This design was run with modified .lib files in place of the original ASAP7 PDK's. Gate delays, capacitances and power were changed (see the excerpt below), so these are not the results of the original ASAP7. The PDK's .lef, .gds and wire RC files are unchanged.

===== config.mk =====
export PLATFORM = asap7
export DESIGN_NAME = ft_recovery_ctrl_flat
export DESIGN_NICKNAME = d
export VERILOG_FILES = /design/src/rtl/ft_recovery_if.sv /design/src/rtl/ft_recovery_ctrl.sv /design/src/flat_wrapper.sv
export SDC_FILE = /design/constraint.sdc
export NUM_CORES = 1
export LEC_CHECK = 0
export ABC_AREA = 1
export BUFFER_PORTS_ARGS = -buffer_cell BUFx4_ASAP7_75t_R
export CAP_MARGIN = 10
export CORE_MARGIN = 2.5
export CORE_UTILIZATION = 30
export CORNER = TC
export CTS_CLUSTER_DIAMETER = 20
export DETAILED_ROUTE_END_ITERATION = 6
export RECOVER_POWER = 50
export REMOVE_ABC_BUFFERS = 1
export SETUP_SLACK_MARGIN = 30.0
export SYNTH_ARGS = -nofsm -noshare
export SYNTH_HDL_FRONTEND = slang
export SYNTH_SLANG_ARGS = --single-unit
export TC_NLDM_LIB_FILES = /design/modified/asap7sc7p5t_AO_RVT_TT_nldm_211120.lib /design/modified/asap7sc7p5t_INVBUF_RVT_TT_nldm_220122.lib /design/modified/asap7sc7p5t_OA_RVT_TT_nldm_211120.lib /design/modified/asap7sc7p5t_SIMPLE_RVT_TT_nldm_211120.lib /design/modified/asap7sc7p5t_SEQ_RVT_TT_nldm_220123.lib

===== constraint.sdc =====
# times in ps, capacitances in fF
create_clock -name clk_i -period 330 [get_ports clk_i]
set_clock_uncertainty 10 [all_clocks]
set_input_delay 66 -clock clk_i [delete_from_list [all_inputs] [get_ports clk_i]]
set_output_delay 66 -clock clk_i [all_outputs]
set_load 0.5 [all_outputs]

===== src/rtl/ft_recovery_if.sv =====
// Handshake bundle between the lockstep recovery controller and the core/shadow-file side.
// Valid/ready: a replay write transfers on a clock edge where replay_valid_o and replay_ready_i are both high.
interface ft_recovery_if #(
  parameter int ADDR_WIDTH = 5,
  parameter int CNT_WIDTH  = 8
);
  logic                  error_i;
  logic                  halt_ack_i;
  logic                  replay_ready_i;
  logic                  enable_o;
  logic                  halt_o;
  logic                  replay_valid_o;
  logic [ADDR_WIDTH-1:0] replay_addr_o;
  logic                  pc_restore_o;
  logic                  resume_o;
  logic                  busy_o;
  logic                  fatal_o;
  logic [CNT_WIDTH-1:0]  recov_cnt_o;
  logic [2:0]            state_dbg;

  // Controller side.
  modport master (
    input  error_i, halt_ack_i, replay_ready_i,
    output enable_o, halt_o, replay_valid_o, replay_addr_o, pc_restore_o,
           resume_o, busy_o, fatal_o, recov_cnt_o, state_dbg
  );

  // Cores / comparator side.
  modport slave (
    output error_i, halt_ack_i, replay_ready_i,
    input  enable_o, halt_o, replay_valid_o, replay_addr_o, pc_restore_o,
           resume_o, busy_o, fatal_o, recov_cnt_o, state_dbg
  );
endinterface


===== src/rtl/ft_recovery_ctrl.sv =====
// Lockstep error recovery sequencer: halt, drain, replay shadow GPRs, restore PC, resume.
// Optional macro REPLAY_SKIP_R0_EN: skip replaying x0 (hardwired zero).
module ft_recovery_ctrl #(
  parameter int ADDR_WIDTH   = 5,
  parameter int HALT_TIMEOUT = 64,
  parameter int CNT_WIDTH    = 8
) (
  input  logic          clk_i,
  input  logic          rst_n,
  ft_recovery_if.master bus
);

  localparam int TW = $clog2(HALT_TIMEOUT + 1);
  localparam logic [TW-1:0]         TO_LIMIT  = TW'(HALT_TIMEOUT);
  localparam logic [ADDR_WIDTH-1:0] LAST_ADDR = '1;
  localparam logic [CNT_WIDTH-1:0]  CNT_MAX   = '1;
`ifdef REPLAY_SKIP_R0_EN
  localparam logic [ADDR_WIDTH-1:0] FIRST_ADDR = ADDR_WIDTH'(1);
`else
  localparam logic [ADDR_WIDTH-1:0] FIRST_ADDR = '0;
`endif

  typedef enum logic [2:0] {
    S_IDLE   = 3'd0,
    S_HALT   = 3'd1,
    S_REPLAY = 3'd2,
    S_PC     = 3'd3,
    S_RESUME = 3'd4,
    S_FAIL   = 3'd5
  } state_t;

  state_t                state;
  logic [TW-1:0]         to_cnt;
  logic [TW-1:0]         to_next;
  logic                  enable_q;
  logic                  halt_q;
  logic                  valid_q;
  logic [ADDR_WIDTH-1:0] addr_q;
  logic                  pc_q;
  logic                  resume_q;
  logic                  busy_q;
  logic                  fatal_q;
  logic [CNT_WIDTH-1:0]  cnt_q;

  assign to_next = to_cnt + TW'(1);

  always_ff @(posedge clk_i or negedge rst_n) begin
    if (!rst_n) begin
      state    <= S_IDLE;
      to_cnt   <= '0;
      enable_q <= 1'b1;
      halt_q   <= 1'b0;
      valid_q  <= 1'b0;
      addr_q   <= '0;
      pc_q     <= 1'b0;
      resume_q <= 1'b0;
      busy_q   <= 1'b0;
      fatal_q  <= 1'b0;
      cnt_q    <= '0;
    end else begin
      pc_q     <= 1'b0;
      resume_q <= 1'b0;
      case (state)
        S_IDLE: begin
          enable_q <= 1'b1;
          busy_q   <= 1'b0;
          halt_q   <= 1'b0;
          if (bus.error_i) begin
            state    <= S_HALT;
            halt_q   <= 1'b1;
            enable_q <= 1'b0;
            busy_q   <= 1'b1;
            to_cnt   <= '0;
            addr_q   <= FIRST_ADDR;
          end
        end
        S_HALT: begin
          to_cnt <= to_next;
          // Ack beats the timeout when both land on the same edge.
          if (bus.halt_ack_i) begin
            state   <= S_REPLAY;
            valid_q <= 1'b1;
            addr_q  <= FIRST_ADDR;
          end else if (to_next == TO_LIMIT) begin
            state   <= S_FAIL;
            fatal_q <= 1'b1;
          end
        end
        S_REPLAY: begin
          if (bus.replay_ready_i) begin
            if (addr_q == LAST_ADDR) begin
              state   <= S_PC;
              valid_q <= 1'b0;
              pc_q    <= 1'b1;
            end else begin
              addr_q <= addr_q + ADDR_WIDTH'(1);
            end
          end
        end
        S_PC: begin
          state    <= S_RESUME;
          resume_q <= 1'b1;
          halt_q   <= 1'b0;
          if (cnt_q != CNT_MAX) cnt_q <= cnt_q + CNT_WIDTH'(1);
        end
        S_RESUME: begin
          state    <= S_IDLE;
          enable_q <= 1'b1;
          busy_q   <= 1'b0;
        end
        S_FAIL: begin
          // Terminal until reset; outputs keep their FAIL values.
          halt_q   <= 1'b1;
          enable_q <= 1'b0;
          busy_q   <= 1'b1;
          fatal_q  <= 1'b1;
        end
        default: state <= S_IDLE;
      endcase
    end
  end

  assign bus.enable_o       = enable_q;
  assign bus.halt_o         = halt_q;
  assign bus.replay_valid_o = valid_q;
  assign bus.replay_addr_o  = addr_q;
  assign bus.pc_restore_o   = pc_q;
  assign bus.resume_o       = resume_q;
  assign bus.busy_o         = busy_q;
  assign bus.fatal_o        = fatal_q;
  assign bus.recov_cnt_o    = cnt_q;
  assign bus.state_dbg      = state;

endmodule


===== src/flat_wrapper.sv =====
// flat-port wrapper written by rule: the top's interface ports become plain ports
module ft_recovery_ctrl_flat 
#(
  parameter int ADDR_WIDTH   = 5,
  parameter int HALT_TIMEOUT = 64,
  parameter int CNT_WIDTH    = 8
)
  (clk_i, rst_n, bus_error_i, bus_halt_ack_i, bus_replay_ready_i, bus_enable_o, bus_halt_o, bus_replay_valid_o, bus_replay_addr_o, bus_pc_restore_o, bus_resume_o, bus_busy_o, bus_fatal_o, bus_recov_cnt_o, bus_state_dbg);
  ft_recovery_if #(.ADDR_WIDTH(ADDR_WIDTH), .CNT_WIDTH(CNT_WIDTH)) bus_i ();
  input  logic clk_i;
  input  logic rst_n;
  input wire logic [$bits(bus_i.error_i)-1:0] bus_error_i;
  input wire logic [$bits(bus_i.halt_ack_i)-1:0] bus_halt_ack_i;
  input wire logic [$bits(bus_i.replay_ready_i)-1:0] bus_replay_ready_i;
  output wire logic [$bits(bus_i.enable_o)-1:0] bus_enable_o;
  output wire logic [$bits(bus_i.halt_o)-1:0] bus_halt_o;
  output wire logic [$bits(bus_i.replay_valid_o)-1:0] bus_replay_valid_o;
  output wire logic [$bits(bus_i.replay_addr_o)-1:0] bus_replay_addr_o;
  output wire logic [$bits(bus_i.pc_restore_o)-1:0] bus_pc_restore_o;
  output wire logic [$bits(bus_i.resume_o)-1:0] bus_resume_o;
  output wire logic [$bits(bus_i.busy_o)-1:0] bus_busy_o;
  output wire logic [$bits(bus_i.fatal_o)-1:0] bus_fatal_o;
  output wire logic [$bits(bus_i.recov_cnt_o)-1:0] bus_recov_cnt_o;
  output wire logic [$bits(bus_i.state_dbg)-1:0] bus_state_dbg;
  assign bus_i.error_i = bus_error_i;
  assign bus_i.halt_ack_i = bus_halt_ack_i;
  assign bus_i.replay_ready_i = bus_replay_ready_i;
  assign bus_enable_o = bus_i.enable_o;
  assign bus_halt_o = bus_i.halt_o;
  assign bus_replay_valid_o = bus_i.replay_valid_o;
  assign bus_replay_addr_o = bus_i.replay_addr_o;
  assign bus_pc_restore_o = bus_i.pc_restore_o;
  assign bus_resume_o = bus_i.resume_o;
  assign bus_busy_o = bus_i.busy_o;
  assign bus_fatal_o = bus_i.fatal_o;
  assign bus_recov_cnt_o = bus_i.recov_cnt_o;
  assign bus_state_dbg = bus_i.state_dbg;
  ft_recovery_ctrl #(.ADDR_WIDTH(ADDR_WIDTH), .HALT_TIMEOUT(HALT_TIMEOUT), .CNT_WIDTH(CNT_WIDTH)) u_core (.clk_i(clk_i), .rst_n(rst_n), .bus(bus_i));
endmodule

===== asap7_excerpts/config.mk =====
# From asap7/config.mk (excerpt)
# A value set with ?= is a default, which the design's own settings replace.
export DONT_USE_CELLS          = *x1p*_ASAP7* *xp*_ASAP7*
export DONT_USE_CELLS          += SDF* ICG*
export PLACE_DENSITY ?= 0.60
export MIN_ROUTING_LAYER       ?= M2
export MIN_CLK_ROUTING_LAYER   ?= M4
export MAX_ROUTING_LAYER       ?= M7

===== asap7_excerpts/tech.lef =====
# From asap7/lef/asap7_tech_1x_201209.lef (excerpt)
LAYER M2
  TYPE ROUTING ;
  DIRECTION HORIZONTAL ;
  WIDTH 0.018 ;
  PITCH 0.045 0.036 ;
END M2
LAYER M3
  TYPE ROUTING ;
  DIRECTION VERTICAL ;
  PITCH 0.036 ;
  WIDTH 0.018 ;
END M3
LAYER M4
  TYPE ROUTING ;
  DIRECTION HORIZONTAL ;
  PITCH 0.048 ;
  WIDTH 0.024 ;
END M4
LAYER M5
  TYPE ROUTING ;
  DIRECTION VERTICAL ;
  PITCH 0.048 ;
  WIDTH 0.024 ;
END M5
LAYER M6
  TYPE ROUTING ;
  DIRECTION HORIZONTAL ;
  PITCH 0.064 ;
  WIDTH 0.032 ;
END M6
LAYER M7
  TYPE ROUTING ;
  DIRECTION VERTICAL ;
  PITCH 0.064 ;
  WIDTH 0.032 ;
  TYPE ROUTING ;
  DIRECTION VERTICAL ;
END M7
# From asap7/lef/asap7sc7p5t_28_R_1x_220121a.lef (excerpt)
SITE asap7sc7p5t
  CLASS CORE ;
  SIZE 0.054 BY 0.270 ;
END asap7sc7p5t

===== asap7_excerpts/setRC.tcl =====
# From asap7/setRC.tcl (excerpt)
# Resistance in kohm and capacitance in fF, per um of wire. Final timing uses extracted values instead.
set_layer_rc -layer M2 -resistance 4.62311E-02 -capacitance 1.84542E-01
set_layer_rc -layer M3 -resistance 3.63251E-02 -capacitance 1.53955E-01
set_layer_rc -layer M4 -resistance 2.03083E-02 -capacitance 1.89434E-01
set_layer_rc -layer M5 -resistance 1.93005E-02 -capacitance 1.71593E-01
set_layer_rc -layer M6 -resistance 1.18619E-02 -capacitance 1.76146E-01
set_layer_rc -layer M7 -resistance 1.25311E-02 -capacitance 1.47030E-01
set_wire_rc -signal -resistance 3.23151E-02 -capacitance 1.73323E-01
set_wire_rc -clock -resistance 5.13971E-02 -capacitance 1.44549E-01

===== asap7_excerpts/modified/cells.lib =====
/* modified .lib (not the original values) */
/* Excerpt of the modified library that the flow read. Cells: for some kinds of gate, the type with
   the most instances after synthesis of the first run. It also covers part of the worst setup path
   after synthesis of the first run. Delay tables are given for some arcs of that path, cut to the
   rows and columns near its slews and loads. Further tables are examples, with their first few
   index points only. Units and nominal conditions, the same in each file, are given once. Other
   cells, attributes and tables are omitted. */
/* /design/modified/asap7sc7p5t_AO_RVT_TT_nldm_211120.lib (modified) */
library (asap7sc7p5t_AO_RVT_TT_nldm_211120) {
  delay_model : table_lookup;
  capacitive_load_unit (1,ff);
  leakage_power_unit : "1pW";
  time_unit : "1ps";
  voltage_unit : "1V";
  input_threshold_pct_fall : 50;
  input_threshold_pct_rise : 50;
  nom_voltage : 0.7;
  output_threshold_pct_fall : 50;
  output_threshold_pct_rise : 50;
  slew_lower_threshold_pct_fall : 10;
  slew_lower_threshold_pct_rise : 10;
  slew_upper_threshold_pct_fall : 90;
  slew_upper_threshold_pct_rise : 90;
  lu_table_template (delay_template_7x7_x1) {
    variable_1 : input_net_transition;
    variable_2 : total_output_net_capacitance;
  }
  cell (AOI21x1_ASAP7_75t_R) {
    area : 0.11664;
    leakage_power () {
      value : 262.805;
    }
    pin (Y) {
      direction : output;
      function : "(!A1 * !B) + (!A2 * !B)";
      max_capacitance : 23.04;
      timing () {
        related_pin : "A1";
        timing_sense : negative_unate;
        timing_type : combinational;
        cell_fall (delay_template_7x7_x1) {
          index_1 ("20, 40");
          index_2 ("1.44, 2.88");
          values ( \
            "16.8102, 21.7193", \
            "21.9018, 28.3137" \
          );
        }
      }
    }
    pin (A1) {
      direction : input;
      capacitance : 1.49078;
      rise_capacitance : 1.47243;
      fall_capacitance : 1.49078;
    }
    pin (A2) {
      direction : input;
      capacitance : 1.29081;
      rise_capacitance : 1.29081;
      fall_capacitance : 1.2897;
    }
    pin (B) {
      direction : input;
      capacitance : 1.52006;
      rise_capacitance : 1.52006;
      fall_capacitance : 1.51742;
    }
  }
}
/* /design/modified/asap7sc7p5t_INVBUF_RVT_TT_nldm_220122.lib (modified) */
library (asap7sc7p5t_INVBUF_RVT_TT_nldm_211120) {
  lu_table_template (delay_template_7x7_x1) {
    variable_1 : input_net_transition;
    variable_2 : total_output_net_capacitance;
  }
  power_lut_template (power_template_7x7_x1) {
    variable_1 : input_transition_time;
    variable_2 : total_output_net_capacitance;
  }
  cell (BUFx12f_ASAP7_75t_R) {
    area : 0.26244;
    leakage_power () {
      value : 1800.8;
    }
    pin (Y) {
      direction : output;
      function : "A";
      max_capacitance : 368.64;
      timing () {
        related_pin : "A";
        timing_sense : positive_unate;
        timing_type : combinational;
        cell_rise (delay_template_7x7_x1) {
          index_1 ("10, 20, 40");
          index_2 ("5.76, 11.52");
          values ( \
            "24.7631, 28.5386", \
            "29.4832, 33.2407", \
            "36.5905, 40.4455" \
          );
        }
        cell_fall (delay_template_7x7_x1) {
          index_1 ("10, 20");
          index_2 ("5.76, 11.52, 23.04");
          values ( \
            "26.4572, 29.9129, 35.6901", \
            "31.5688, 35.0118, 40.749" \
          );
        }
      }
    }
    pin (A) {
      direction : input;
      capacitance : 2.97546;
      rise_capacitance : 2.97546;
      fall_capacitance : 2.97359;
    }
  }
  cell (INVx1_ASAP7_75t_R) {
    area : 0.04374;
    leakage_power () {
      value : 97.2017;
    }
    pin (Y) {
      direction : output;
      function : "!A";
      max_capacitance : 46.08;
      internal_power () {
        related_pin : "A";
        rise_power (power_template_7x7_x1) {
          index_1 ("5, 10, 20");
          index_2 ("0.72, 1.44");
          values ( \
            "0.2237, 0.229553", \
            "0.213876, 0.219398", \
            "0.210432, 0.213922" \
          );
        }
      }
    }
    pin (A) {
      direction : input;
      capacitance : 0.638526;
      rise_capacitance : 0.638526;
      fall_capacitance : 0.638236;
    }
  }
  cell (INVx3_ASAP7_75t_R) {
    area : 0.0729;
    pin (Y) {
      direction : output;
      function : "!A";
      max_capacitance : 92.16;
      timing () {
        related_pin : "A";
        timing_sense : negative_unate;
        timing_type : combinational;
        cell_rise (delay_template_7x7_x1) {
          index_1 ("10, 20");
          index_2 ("1.44, 2.88");
          values ( \
            "6.01971, 7.78407", \
            "7.99208, 10.3428" \
          );
        }
      }
    }
    pin (A) {
      direction : input;
      capacitance : 1.81987;
      rise_capacitance : 1.81871;
      fall_capacitance : 1.81987;
    }
  }
}
/* /design/modified/asap7sc7p5t_OA_RVT_TT_nldm_211120.lib (modified) */
library (asap7sc7p5t_OA_RVT_TT_nldm_211120) {
  lu_table_template (delay_template_7x7_x1) {
    variable_1 : input_net_transition;
    variable_2 : total_output_net_capacitance;
  }
  cell (OAI21x1_ASAP7_75t_R) {
    area : 0.11664;
    leakage_power () {
      value : 228.339;
    }
    pin (Y) {
      direction : output;
      function : "(!A1 * !A2) + (!B)";
      max_capacitance : 46.08;
      timing () {
        related_pin : "A1";
        timing_sense : negative_unate;
        timing_type : combinational;
        cell_rise (delay_template_7x7_x1) {
          index_1 ("5, 10, 20");
          index_2 ("0.72, 1.44, 2.88");
          values ( \
            "14.3609, 18.3221, 26.1837", \
            "16.4696, 20.4705, 28.3817", \
            "20.8433, 25.052, 32.9907" \
          );
        }
      }
    }
    pin (A1) {
      direction : input;
      capacitance : 1.23476;
      rise_capacitance : 1.23476;
      fall_capacitance : 1.21773;
    }
    pin (A2) {
      direction : input;
      capacitance : 1.05727;
      rise_capacitance : 1.05727;
      fall_capacitance : 1.05719;
    }
    pin (B) {
      direction : input;
      capacitance : 1.38827;
      rise_capacitance : 1.38589;
      fall_capacitance : 1.38827;
    }
  }
}
/* /design/modified/asap7sc7p5t_SIMPLE_RVT_TT_nldm_211120.lib (modified) */
library (asap7sc7p5t_SIMPLE_RVT_TT_nldm_211120) {
  lu_table_template (delay_template_7x7_x1) {
    variable_1 : input_net_transition;
    variable_2 : total_output_net_capacitance;
  }
  power_lut_template (power_template_7x7_x1) {
    variable_1 : input_transition_time;
    variable_2 : total_output_net_capacitance;
  }
  cell (AND3x1_ASAP7_75t_R) {
    area : 0.08748;
    leakage_power () {
      value : 153.155;
    }
    pin (Y) {
      direction : output;
      function : "(A * B * C)";
      max_capacitance : 46.08;
      internal_power () {
        related_pin : "C";
        rise_power (power_template_7x7_x1) {
          index_1 ("5, 10");
          index_2 ("0.72, 1.44");
          values ( \
            "0.116341, 0.121416", \
            "0.112515, 0.117358" \
          );
        }
      }
    }
    pin (A) {
      direction : input;
      capacitance : 0.796169;
      rise_capacitance : 0.795288;
      fall_capacitance : 0.796169;
    }
    pin (B) {
      direction : input;
      capacitance : 0.74657;
      rise_capacitance : 0.74657;
      fall_capacitance : 0.730486;
    }
    pin (C) {
      direction : input;
      capacitance : 0.745591;
      rise_capacitance : 0.745591;
      fall_capacitance : 0.728024;
    }
  }
  cell (AND3x2_ASAP7_75t_R) {
    area : 0.10206;
    pin (Y) {
      direction : output;
      function : "(A * B * C)";
      max_capacitance : 92.16;
      timing () {
        related_pin : "A";
        timing_sense : positive_unate;
        timing_type : combinational;
        cell_rise (delay_template_7x7_x1) {
          index_1 ("5, 10, 20");
          index_2 ("1.44, 2.88, 5.76");
          values ( \
            "23.6687, 27.3967, 33.5731", \
            "24.8359, 28.6551, 34.8577", \
            "27.3424, 31.047, 37.2182" \
          );
        }
      }
    }
    pin (A) {
      direction : input;
      capacitance : 0.797118;
      rise_capacitance : 0.795374;
      fall_capacitance : 0.797118;
    }
    pin (B) {
      direction : input;
      capacitance : 0.743587;
      rise_capacitance : 0.743587;
      fall_capacitance : 0.728148;
    }
    pin (C) {
      direction : input;
      capacitance : 0.788554;
      rise_capacitance : 0.788554;
      fall_capacitance : 0.772019;
    }
  }
  cell (NAND2x1_ASAP7_75t_R) {
    area : 0.08748;
    leakage_power () {
      value : 201.63;
    }
    pin (Y) {
      direction : output;
      function : "(!A) + (!B)";
      max_capacitance : 46.08;
      timing () {
        related_pin : "A";
        timing_sense : negative_unate;
        timing_type : combinational;
        cell_rise (delay_template_7x7_x1) {
          index_1 ("5, 10");
          index_2 ("0.72, 1.44");
          values ( \
            "15.3581, 19.7451", \
            "17.8969, 22.4279" \
          );
        }
      }
    }
    pin (A) {
      direction : input;
      capacitance : 1.04959;
      rise_capacitance : 1.04959;
      fall_capacitance : 1.01121;
    }
    pin (B) {
      direction : input;
      capacitance : 1.04975;
      rise_capacitance : 1.04817;
      fall_capacitance : 1.04975;
    }
  }
  cell (NOR2x1_ASAP7_75t_R) {
    area : 0.08748;
    leakage_power () {
      value : 238.803;
    }
    pin (Y) {
      direction : output;
      function : "(!A * !B)";
      max_capacitance : 46.08;
    }
    pin (A) {
      direction : input;
      capacitance : 0.971319;
      rise_capacitance : 0.934831;
      fall_capacitance : 0.971319;
    }
    pin (B) {
      direction : input;
      capacitance : 0.986665;
      rise_capacitance : 0.986665;
      fall_capacitance : 0.984269;
    }
  }
  cell (NOR2x2_ASAP7_75t_R) {
    area : 0.1458;
    pin (Y) {
      direction : output;
      function : "(!A * !B)";
      max_capacitance : 92.16;
      timing () {
        related_pin : "A";
        timing_sense : negative_unate;
        timing_type : combinational;
        cell_rise (delay_template_7x7_x1) {
          index_1 ("20, 40");
          index_2 ("1.44, 2.88");
          values ( \
            "17.8345, 22.1888", \
            "22.0864, 27.3135" \
          );
        }
      }
    }
    pin (A) {
      direction : input;
      capacitance : 1.87287;
      rise_capacitance : 1.80676;
      fall_capacitance : 1.87287;
    }
    pin (B) {
      direction : input;
      capacitance : 1.98931;
      rise_capacitance : 1.98931;
      fall_capacitance : 1.98221;
    }
  }
  cell (OR3x1_ASAP7_75t_R) {
    area : 0.08748;
    leakage_power () {
      value : 253.881;
    }
    pin (Y) {
      direction : output;
      function : "(A) + (B) + (C)";
      max_capacitance : 46.08;
      timing () {
        related_pin : "A";
        timing_sense : positive_unate;
        timing_type : combinational;
        cell_rise (delay_template_7x7_x1) {
          index_1 ("5, 10, 20");
          index_2 ("0.72, 1.44, 2.88");
          values ( \
            "18.8927, 23.2383, 31.4966", \
            "21.2722, 25.6096, 33.8809", \
            "25.3547, 29.7026, 37.983" \
          );
        }
      }
    }
    pin (A) {
      direction : input;
      capacitance : 0.609254;
      rise_capacitance : 0.609254;
      fall_capacitance : 0.607094;
    }
    pin (B) {
      direction : input;
      capacitance : 0.569654;
      rise_capacitance : 0.557995;
      fall_capacitance : 0.569654;
    }
    pin (C) {
      direction : input;
      capacitance : 0.569948;
      rise_capacitance : 0.557202;
      fall_capacitance : 0.569948;
    }
  }
  cell (TIEHIx1_ASAP7_75t_R) {
    area : 0.04374;
    leakage_power () {
      value : 1.37663;
    }
    pin (H) {
      direction : output;
      function : "1";
    }
  }
  cell (XOR2x2_ASAP7_75t_R) {
    area : 0.16038;
    leakage_power () {
      value : 543.2;
    }
    pin (Y) {
      direction : output;
      function : "(A * !B) + (!A * B)";
      max_capacitance : 92.16;
      timing () {
        related_pin : "A";
        timing_sense : positive_unate;
        timing_type : combinational;
        when : "!B";
        cell_rise (delay_template_7x7_x1) {
          index_1 ("5, 10");
          index_2 ("1.44, 2.88");
          values ( \
            "17.6939, 20.6948", \
            "18.6205, 21.6193" \
          );
        }
      }
    }
    pin (A) {
      direction : input;
      capacitance : 0.920837;
      rise_capacitance : 0.839147;
      fall_capacitance : 0.920837;
    }
    pin (B) {
      direction : input;
      capacitance : 0.972031;
      rise_capacitance : 0.972031;
      fall_capacitance : 0.964337;
    }
  }
}
/* /design/modified/asap7sc7p5t_SEQ_RVT_TT_nldm_220123.lib (modified) */
library (asap7sc7p5t_SEQ_RVT_TT_nldm_220123) {
  lu_table_template (delay_template_7x7) {
    variable_1 : input_net_transition;
    variable_2 : total_output_net_capacitance;
  }
  power_lut_template (passive_power_template_7x1) {
    variable_1 : input_transition_time;
  }
  cell (DFFASRHQNx1_ASAP7_75t_R) {
    area : 0.37908;
    leakage_power () {
      value : 571.339;
    }
    pin (QN) {
      direction : output;
      function : "IQN";
      max_capacitance : 46.08;
      timing () {
        related_pin : "CLK";
        timing_sense : non_unate;
        timing_type : rising_edge;
        cell_rise (delay_template_7x7) {
          index_1 ("5, 10");
          index_2 ("2.88, 5.76, 11.52, 23.04");
          values ( \
            "54.6013, 66.4513, 86.8451, 125.488", \
            "56.0535, 67.9043, 88.2983, 126.941" \
          );
        }
      }
    }
    pin (CLK) {
      direction : input;
      capacitance : 0.523076;
      rise_capacitance : 0.523076;
      fall_capacitance : 0.521038;
      internal_power () {
        when : "(!D * !RESETN * !SETN * !QN)";
        rise_power (passive_power_template_7x1) {
          index_1 ("5, 10");
          values ( \
            "0.493976, 0.4886" \
          );
        }
      }
    }
    pin (D) {
      direction : input;
      capacitance : 0.634697;
      rise_capacitance : 0.634697;
      fall_capacitance : 0.631393;
    }
    pin (RESETN) {
      direction : input;
      capacitance : 0.835963;
      rise_capacitance : 0.835963;
      fall_capacitance : 0.833176;
    }
    pin (SETN) {
      direction : input;
      capacitance : 1.21978;
      rise_capacitance : 1.21728;
      fall_capacitance : 1.21978;
    }
    ff (IQN,IQNN) {
      clear : "!SETN";
      clocked_on : "CLK";
      next_state : "!D";
      preset : "!RESETN";
    }
  }
}

Results with the modified .lib:
==> Use of the excerpt's cells after synthesis of the first run <==
{ "synth_cell_usage": {"columns": ["cell_type", "count", "area_um2"], "rows": [
  ["INVx1", 58, 2.537],
  ["DFFASRHQNx1", 30, 11.372],
  ["AND3x1", 29, 2.537],
  ["NOR2x1", 16, 1.400],
  ["AOI21x1", 15, 1.750],
  ["NAND2x1", 8, 0.700],
  ["XOR2x2", 5, 0.802],
  ["NOR2x2", 5, 0.729],
  ["OAI21x1", 4, 0.467],
  ["AND3x2", 4, 0.408],
  ["INVx3", 4, 0.292],
  ["BUFx12f", 2, 0.525],
  ["OR3x1", 1, 0.087],
  ["TIEHIx1", 1, 0.044],
  ["other types (14)", 35, 3.747],
  ["total", 217, 27.396]
]} }

==> Cell delays on the worst setup path before layout of the first run <==
Ideal clock, no wire load.
{ "synth_launch": {"path_kind": "reg2reg", "launch_clock_arrival_ps": 0.0} }
{ "synth_arcs": {"columns": ["cell_type", "pins", "edge_in_out", "in_slew_ps", "load_fF", "cell_delay_ps", "out_arrival_ps"], "rows": [
  ["DFFASRHQNx1", "CLK -> QN", "rise -> rise", 0.0, 7.17, 70.0, 70.0],
  ["INVx3", "A -> Y", "rise -> fall", 62.9, 3.77, 15.8, 85.8],
  ["BUFx12f", "A -> Y", "fall -> fall", 17.9, 7.98, 31.8, 117.6],
  ["AND3x2", "B -> Y", "fall -> fall", 14.7, 2.80, 20.5, 138.0],
  ["INVx3", "A -> Y", "fall -> rise", 11.8, 2.50, 7.8, 145.8],
  ["AND3x2", "A -> Y", "rise -> rise", 8.8, 2.98, 28.6, 174.3],
  ["BUFx12f", "A -> Y", "rise -> rise", 18.9, 11.14, 32.5, 206.8],
  ["AOI21x1", "A1 -> Y", "rise -> fall", 20.1, 1.87, 18.3, 225.1],
  ["NOR2x2", "A -> Y", "fall -> rise", 38.8, 0.63, 18.9, 244.1]
]} }
{ "synth_path_end": {"t_arrival_ps": 244.1, "t_required_ps": 298.8, "slack_ps": 54.7} }

Results with the modified .lib:
==> flow_metrics.env, run 1 <==
export IMPL_viasPerCell=5.35
export IMPL_drv_cap=0
export IMPL_powerDensity_mw_per_mm2=26900
export IMPL_finalWirelength_um=519
export IMPL_rsz0062_at_grt="true"
export IMPL_io_pins=28
export IMPL_crit_fanout=6
export IMPL_cts_sinks=30
export IMPL_synth_seq_cells=30
export IMPL_ys_async_sr_fraction=1.00
export IMPL_drive_above_1_share=0.297
export IMPL_grt_start_max_net_pins=31
export IMPL_ys_seq_area_frac=0.415
export IMPL_numCtsBuffers=5
export IMPL_maxSlewViolCount=0
export IMPL_register_area_um2=11.4
export IMPL_yosysWarnings=1
export IMPL_synth_ff_type="DFFASRHQNx1"
export IMPL_instances_no_fill=361
export IMPL_place_ws_ps=36.2
export IMPL_wl_per_cell_um=1.44
export IMPL_finalSetupViolCount=0
export IMPL_crit_slowest_cell="DFFASRHQNx1"
export IMPL_max_vdd_ir_drop_uv=5790
export IMPL_crit_type="reg -> out"
export IMPL_min_path_type="in -> reg"
export IMPL_use_m2=0.0668
export IMPL_vias=1932
export IMPL_required_ps=254
export IMPL_die_x_um=14.6
export IMPL_cts_tree="done"
export IMPL_avgSynthCellArea_um2=0.126
export IMPL_cts_max_level=2
export IMPL_tightest_slew_ps=213
export IMPL_synthCells=217
export IMPL_clk_path_buf_depth=2
export IMPL_initial_utilization=0.314
export IMPL_critPathCaptureType="output port"
export IMPL_drtPass1Iterations=4
export IMPL_power_leakage_nw=53.1
export IMPL_top_usage_layer="M2"
export IMPL_placementRows=34
export IMPL_routabilityCongestion=0.540
export IMPL_slew_headroom=0.333
export IMPL_status="complete, no violations"
export IMPL_grt_ovfl_total=0
export IMPL_multi_input_comb_area_um2=12.2
export IMPL_place_inst=337
export IMPL_fin_ws_ps=22.8
export IMPL_dp_hpwl_um=408
export IMPL_cp_arrival_ps=231
export IMPL_final_min_clock_period_ps=307
export IMPL_antennaDiodeCount=0
export IMPL_first_iter_violations=30
export IMPL_mappedNetlistArea_um2=27.4
export IMPL_startpoint_type="register"
export IMPL_nFillCells=476
export IMPL_die_y_um=14.6
export IMPL_cts_root_buf="BUFx2"
export IMPL_drc=0
export IMPL_cpPeakStageDelay_ps=69
export IMPL_antenna_left=0
export IMPL_first_global_vias=1768
export IMPL_grt_usage=0.0309
export IMPL_fin_crit_sh=0.931
export IMPL_path_clk_slew_ps=49
export IMPL_power_mw=0.943
export IMPL_core_um2=87.2
export IMPL_worstPathCellList="INVx1 -> BUFx4"
export IMPL_clkLatencyLatePin_ps=82
export IMPL_use_m3=0.0589
export IMPL_hold_viol=0
export IMPL_max_freq_mhz=3260
export IMPL_ys_types=28
export IMPL_grt_pass1_wl_um=852
export IMPL_fin_nets=297
export IMPL_syn_to_final_growth_pct=28.0
export IMPL_holdWs_ps=26.2
export IMPL_grt_util_m4=0.0134
export IMPL_port_buffers=27
export IMPL_die_area_um2=212
export IMPL_finalSetupTns_ps=0
-- worst max-delay path, delay by kind of cell (launching register included) --
| family | cells | cell delay (ps) |
|---|---|---|
| DFF | 1 | 69 |
| buffers and inverters | 2 | 79 |
-- path summary, 6_finish.rpt --
path                                          from                     endpoint  slack [ps]  depth (start not counted)
setup / recovery           u_core.bus.state_dbg[0]             bus_state_dbg[0]          23                          2
hold / removal                      bus_halt_ack_i      u_core.bus.state_dbg[1]          26                          4
setup reg to reg           u_core.bus.state_dbg[2]  u_core.bus.replay_addr_o[1]          34                          7
hold reg to reg                   u_core.to_cnt[5]             u_core.to_cnt[5]          42                          1
max in group asynchronous                    rst_n          u_core.bus.enable_o         205                          1
min in group asynchronous                    rst_n             u_core.to_cnt[4]          27                          1
-- flip-flops by register name (all words and copies together), names as in the netlist --
register and count:
u_core.bus.state_dbg 3, u_core.bus.enable_o 1, u_core.bus.busy_o 1, u_core.bus.replay_addr_o 5, u_core.to_cnt 7, u_core.bus.fatal_o 1, u_core.bus.replay_valid_o 1, u_core.bus.recov_cnt_o 8
u_core.bus.pc_restore_o 1, u_core.bus.halt_o 1, u_core.bus.resume_o 1
-- power breakdown --
part / internal, mW / leakage, nW / switching [mW]
Combinational: 0.298 / 41.1 / 0.228
Clock: 0.0661 / 2.25 / 0.0430
Sequential: 0.273 / 9.72 / 0.0346
-- layout by cell type, fill, tap and decap left out, types with 5 or more instances in the layout --
cell type    instances
INVx1               56
AND3x1              30
DFFASRHQNx1         30
TIEHIx1             30
BUFx4               25
NOR2x1              16
AOI21x1             15
AO21x1              11
BUFx2               11
NAND2x1              8
BUFx3                7
AND2x2               6
NOR2x2               5
XOR2x2               5
-- cell usage after synthesis (2+ instances only) --
library cell  number  share of area
INVx1             58          0.093
DFFASRHQNx1       30           0.42
AND3x1            29          0.093
NOR2x1            16          0.051
AOI21x1           15          0.064
AO21x1            11          0.035
NAND2x1            8          0.026
AND2x2             6          0.019
NOR2x2             5          0.027
XOR2x2             5          0.029
AND3x2             4          0.015
INVx3              4          0.011
OAI21x1            4          0.017
AND4x1             3          0.011
OA21x2             3          0.011
AND4x2             2         0.0085
BUFx12f            2          0.019
BUFx6f             2          0.011
-- metrics by stage --
stage / util / instance area [µm²]
6_report: 0.402 / 35.1
5_1_grt: 0.402 / 35.1
4_1_cts: 0.394 / 34.4
3_5_place_dp: 0.373 / 32.6
3_3_place_gp: 0.373 / 32.6
2_1_floorplan: - / 27.8
-- per-layer routing --
| layer | vias to the layer above | wire, µm | part of all wire |
|---|---|---|---|
| M1 | 786 | - | - |
| M2 | 1025 | 207 | 0.40 |
| M3 | 103 | 242 | 0.47 |
| M4 | 18 | 49 | 0.094 |
| M5 | 0 | 19 | 0.037 |
| M6 | 0 | 0 | 0 |
| M7 | - | 0 | 0 |
-- what timing repair did --
item,4_1_cts,5_1_grt
resized for setup,1,5
hold buffers,0,1
pin swaps,1,3
endpoints found under the hold margin,0,1
setup buffers,9,6
setup endpoints to repair,4,12
-- kinds of logic after synthesis --
| logic type | share of synthesized area |
|---|---|
| simple gates | 0.260 |
| compound gates | 0.152 |
| xor+xnor | 0.0293 |
| other cells | 0.00160 |
| flops | 0.415 |
| buf+inv | 0.142 |
-- final cells by class --
cell class	instances	area share
tie	30	0.0374
clock inverter	1	0.00208
timing repair buffer	43	0.123
clock buffer	7	0.0220
multi-input combinational	117	0.347
sequential	30	0.324
inverter	65	0.0881
tap	68	0.0565
Note: power is estimated with default switching activity, not from simulation.
==> inputs of run 2 (changes only) <==
Settings changed: ABC_CLOCK_PERIOD_IN_PS set to 330, REMOVE_ABC_BUFFERS 1 to not set.
Results with the modified .lib:
==> flow_metrics.env, run 2 (synthesis gave the netlist of run 1 again) <==
export IMPL_comb_power_share=0.552
export IMPL_vias=1903
export IMPL_clkPwrFrac=0.117
export IMPL_first_global_vias=1780
export IMPL_io_pins=28
export IMPL_min_path_type="in -> reg"
export IMPL_initial_utilization=0.314
export IMPL_crit_end="bus_state_dbg[2]"
export IMPL_timing_rr_end="u_core.bus.replay_addr_o[4]"
export IMPL_register_area_um2=11.4
export IMPL_critPathCaptureType="output port"
export IMPL_switching_power_mw=0.305
export IMPL_drtPass1Iterations=2
export IMPL_die_x_um=14.6
export IMPL_crit_type="reg -> out"
export IMPL_max_vdd_ir_drop_uv=5650
export IMPL_place_ws_ps=35.3
export IMPL_m3WireLength_um=233
export IMPL_layout_common_cells="INVx1 (57), DFFASRHQNx1 (30), TIEHIx1 (30)"
export IMPL_numCtsBuffers=5
export IMPL_power_leakage_nw=52.1
export IMPL_switching_share=0.327
export IMPL_r2r_cells=7
export IMPL_drc=0
export IMPL_placementRows=34
export IMPL_die_y_um=14.6
export IMPL_finalSetupViolCount=0
export IMPL_powerDensity_mw_per_mm2=26700
export IMPL_grt_start_max_net_pins=31
export IMPL_cp_arrival_ps=219
export IMPL_rrSetupSlack_ps=37
export IMPL_status="complete, no violations"
export IMPL_largest_reg_flops=8
export IMPL_clkLatencyLatePin_ps=83
export IMPL_nFillCells=467
export IMPL_power_internal_mw=0.628
export IMPL_path_clk_slew_ps=48
export IMPL_tightest_slew_ps=215
export IMPL_grt_usage=0.0310
export IMPL_viasPerCell=5.29
export IMPL_hold_viol=0
export IMPL_rsz0062_at_grt="false"
export IMPL_die_area_um2=212
export IMPL_wl_m4_um=49
export IMPL_clk_path_buf_depth=2
export IMPL_drive_above_1_share=0.295
export IMPL_grt_pass1_wl_um=855
export IMPL_power_frac_seq=0.330
export IMPL_fin_nets=296
export IMPL_cp_startpoint="u_core.bus.state_dbg[2]"
export IMPL_cts_root_buf="BUFx2"
export IMPL_core_um2=87.2
export IMPL_final_min_clock_period_ps=295
export IMPL_first_iter_violations=47
export IMPL_wl_per_cell_um=1.44
export IMPL_fin_ws_ps=35.1
export IMPL_antennaDiodeCount=0
export IMPL_maxSlewViolCount=0
export IMPL_crit_fanout=7
export IMPL_cts_tree="done"
export IMPL_layout_commonest_cell="INVx1"
export IMPL_syn_to_final_growth_pct=27.4
export IMPL_antenna_left=0
export IMPL_dp_hpwl_um=397
export IMPL_startpoint_type="register"
export IMPL_cts_sinks=30
export IMPL_reg2reg_from="u_core.bus.state_dbg[2]"
export IMPL_multi_input_comb_area_um2=12.2
export IMPL_fin_crit_sh=0.894
export IMPL_wl_m2_um=217
export IMPL_port_buffers=27
export IMPL_finalSetupTns_ps=0
export IMPL_drv_cap=0
export IMPL_required_ps=254
export IMPL_finalWirelength_um=520
export IMPL_grt_ovfl_total=0
export IMPL_cts_max_level=2
export IMPL_routabilityCongestion=0.562
export IMPL_slew_headroom=0.327
export IMPL_max_freq_mhz=3390
-- run 2: layout make-up --
type | instances | area share
multi-input cells | 117 | 0.349
flip-flops and latches | 30 | 0.326
repair buffers | 41 | 0.116
inverters | 65 | 0.0890
well taps | 68 | 0.0568
tie cells | 30 | 0.0376
clock buffers | 7 | 0.0221
clock inverters | 1 | 0.00209
repair inverters | 1 | 0.00125
-- run 2: worst min path at each step --
stage | slack (ps) | end | from | depth (start not counted)
2_1_floorplan | 34 | u_core.bus.enable_o | rst_n | 0
3_3_place_gp | 44 | u_core.to_cnt[3] | u_core.to_cnt[3] | 1
3_5_place_dp | 44 | u_core.to_cnt[3] | u_core.to_cnt[3] | 1
4_1_cts | 0.6 | u_core.bus.pc_restore_o | bus_replay_ready_i | 2
5_1_grt | 21 | u_core.bus.state_dbg[1] | bus_halt_ack_i | 4
6_report | 25 | u_core.bus.state_dbg[1] | bus_halt_ack_i | 4
-- run 2: layer usage --
layer / share of wire / GRT usage / vias to the layer above
M7: 0 / 0 / -
M2: 0.42 / 0.0697 / 1017
M3: 0.45 / 0.0555 / 80
M5: 0.038 / 0.0119 / 0
M6: 0 / 0 / 0
M4: 0.094 / 0.0143 / 22
M1: - / - / 784
-- run 2: power groups by stage --
stage                     Clock [mW]  Sequential (mW)  Combinational, mW
after floorplan                    0            0.314              0.397
after global placement             0            0.321              0.459
after detailed placement           0            0.321              0.461
after CTS                      0.112            0.309              0.498
after global routing           0.114            0.312              0.540
final                          0.109            0.308              0.515
-- run 2: what timing repair did --
item | CTS | global route
hold endpoints to repair | 0 | 1
hold buffers | 0 | 1
gates resized for setup | 1 | 5
pin swaps | 1 | 0
setup buffers | 8 | 5
endpoints found under the setup margin | 5 | 10
cloned | 0 | 1
-- run 2: per-stage QoR --
step | hold slack [ps] | instances | power (mW) | utilization | cell area [µm²]
finish | 24.8 | 360 | 0.933 | 0.400 | 34.9
global route | 21.1 | 360 | 0.966 | 0.400 | 34.9
CTS | 0.650 | 353 | 0.918 | 0.393 | 34.3
detailed placement | 44.2 | 337 | 0.782 | 0.373 | 32.6
global placement | 43.9 | 337 | 0.780 | 0.373 | 32.6
floorplan | 33.6 | 246 | 0.710 | - | 28.7
-- run 2: worst max-delay path, stage by stage (launching register included) --
cell and delay [ps]:
DFFASRHQNx1 79, INVx1 25, BUFx4f 31
==> inputs of run 3 (changes only) <==
Settings changed: CAP_MARGIN 10 to not set, CELL_PAD_IN_SITES_DETAIL_PLACEMENT set to 2, CELL_PAD_IN_SITES_GLOBAL_PLACEMENT set to 2, CORE_MARGIN 2.5 to 1.5, PLACE_DENSITY_LB_ADDON set to 0.1.
Results with the modified .lib:
==> flow_metrics.env, run 3 (synthesis gave the netlist of run 1 again) <==
export IMPL_finalWirelength_um=602
export IMPL_crit_type="reg -> out"
export IMPL_path_clk_slew_ps=47
export IMPL_max_freq_mhz=3320
export IMPL_die_y_um=12.6
export IMPL_io_pins=28
export IMPL_crit_end="bus_replay_addr_o[1]"
export IMPL_timing_rr_end="u_core.bus.recov_cnt_o[0]"
export IMPL_min_path_type="in -> reg"
export IMPL_maxSlewViolCount=0
export IMPL_drtPass1Iterations=2
export IMPL_initial_utilization=0.314
export IMPL_grt_pass1_wl_um=941
export IMPL_cts_root_buf="BUFx2"
export IMPL_fin_crit_sh=0.913
export IMPL_cp_startpoint="u_core.bus.replay_addr_o[1]"
export IMPL_cts_tree="done"
export IMPL_cts_sinks=30
export IMPL_first_iter_violations=23
export IMPL_slew_headroom=0.306
export IMPL_routabilityCongestion=0.520
export IMPL_reg2reg_from="u_core.bus.recov_cnt_o[1]"
export IMPL_m3WireLength_um=281
export IMPL_drc=0
export IMPL_finalSetupTns_ps=0
export IMPL_numCtsBuffers=5
export IMPL_drive_above_1_share=0.298
export IMPL_die_x_um=12.6
export IMPL_holdWs_ps=6.80
export IMPL_grt_usage=0.0457
export IMPL_crit_fanout=5
export IMPL_power_mw=0.944
export IMPL_startpoint_type="register"
export IMPL_nFillCells=590
export IMPL_clkLatencyLatePin_ps=83
export IMPL_powerDensity_mw_per_mm2=27000
export IMPL_rsz0062_at_grt="true"
export IMPL_antenna_left=0
export IMPL_status="complete, no violations"
export IMPL_grt_ovfl_total=0
export IMPL_dp_hpwl_um=444
export IMPL_grt_start_max_net_pins=31
export IMPL_placementRows=34
export IMPL_clk_path_buf_depth=2
export IMPL_final_min_clock_period_ps=301
export IMPL_wl_per_cell_um=1.66
export IMPL_finalSetupViolCount=0
export IMPL_fin_util=0.401
export IMPL_syn_to_final_growth_pct=27.8
export IMPL_die_area_um2=158
export IMPL_viasPerCell=5.38
export IMPL_dr_max_layer_used="M5"
export IMPL_largest_reg_flops=8
export IMPL_power_leakage_nw=52.6
export IMPL_fin_nets=299
export IMPL_r2r_cells=5
export IMPL_tightest_slew_ps=222
export IMPL_layout_common_cells="INVx1 (58), AND3x1 (30), DFFASRHQNx1 (30), TIEHIx1 (30), BUFx4 (26)"
export IMPL_wl_m4_um=29
export IMPL_hold_viol=0
export IMPL_port_buffers=27
export IMPL_cp_arrival_ps=225
export IMPL_rrSetupSlack_ps=37
export IMPL_critPathCaptureType="output port"
export IMPL_wl_m2_um=274
export IMPL_layout_commonest_cell="INVx1"
export IMPL_required_ps=254
export IMPL_cts_max_level=2
export IMPL_drv_cap=0
export IMPL_core_um2=87.2
export IMPL_first_global_vias=1904
export IMPL_antennaDiodeCount=0
export IMPL_vias=1952
export IMPL_max_vdd_ir_drop_uv=4400
-- run 3: changes by cell type in the layout (fill, tap and decap cells not counted) --
cell / before / now
BUFx10: 2 / 1
BUFx3: 8 / 11
BUFx2: 10 / 11
BUFx4f: 2 / 0
INVx3: 5 / 3
NOR2x2: 5 / 6
AND3x4: 2 / 1
NOR2x1: 16 / 15
INVx1: 57 / 58
BUFx8: 0 / 1
AND3x1: 29 / 30
BUFx4: 24 / 26
-- run 3: through the flow --
stage | setup WS (ps) | instance area [µm²] | cells
3_5_place_dp | 33.9 | 32.6 | 337
5_1_grt | 14.8 | 35.0 | 363
6_report | 28.6 | 35.0 | 363
3_3_place_gp | 34.2 | 32.6 | 337
2_1_floorplan | 54.7 | 28.7 | 246
4_1_cts | 20.3 | 34.3 | 354
-- run 3: repair_timing --
action                                  in CTS  in global routing
endpoints found under the setup margin      10                  9
resized for setup                            0                  4
pin swaps                                    1                  0
hold buffers                                 0                  0
cloned                                       0                  0
setup buffers                                9                  9
-- run 3: report_power, final --
group	switching, mW	internal (mW)	leakage, nW
registers	0.0339	0.273	9.72
logic	0.233	0.300	40.9
clock network	0.0428	0.0608	2.00
total	0.310	0.634	52.6
-- run 3: final cells by class --
class	instances	area (µm²)	share of cell area
Sequential cell	30	11.4	0.325
Clock inverter	1	0.0437	0.00125
Clock buffer	7	0.744	0.0212
Multi-Input combinational cell	117	12.1	0.347
Tie cell	30	1.31	0.0375
Tap cell	68	1.98	0.0566
Inverter	65	3.08	0.0879
Timing Repair Buffer	45	4.34	0.124
-- run 3: metal layers --
metal  vias up  track usage
M1         790            -
M4          18       0.0157
M2        1089        0.107
M5           0       0.0144
M3          55       0.0861
M6           0            0
M7           -            0
-- run 3: how the worst min path moves through the flow --
| stage | startpoint | depth (start not counted) | slack [ps] | endpoint |
|---|---|---|---|---|
| 2_1_floorplan | rst_n | 0 | 34 | u_core.bus.enable_o |
| 3_3_place_gp | u_core.to_cnt[5] | 1 | 44 | u_core.to_cnt[5] |
| 5_1_grt | bus_replay_ready_i | 2 | 0.4 | u_core.bus.pc_restore_o |
| 3_5_place_dp | u_core.to_cnt[5] | 1 | 44 | u_core.to_cnt[5] |
| 4_1_cts | bus_replay_ready_i | 2 | 5 | u_core.bus.pc_restore_o |
| 6_report | bus_replay_ready_i | 2 | 7 | u_core.bus.pc_restore_o |
-- run 3: critical path: stages (launching register included) --
cell and delay [ps]:
DFFASRHQNx1 66, INVx1 28, BUFx4 49
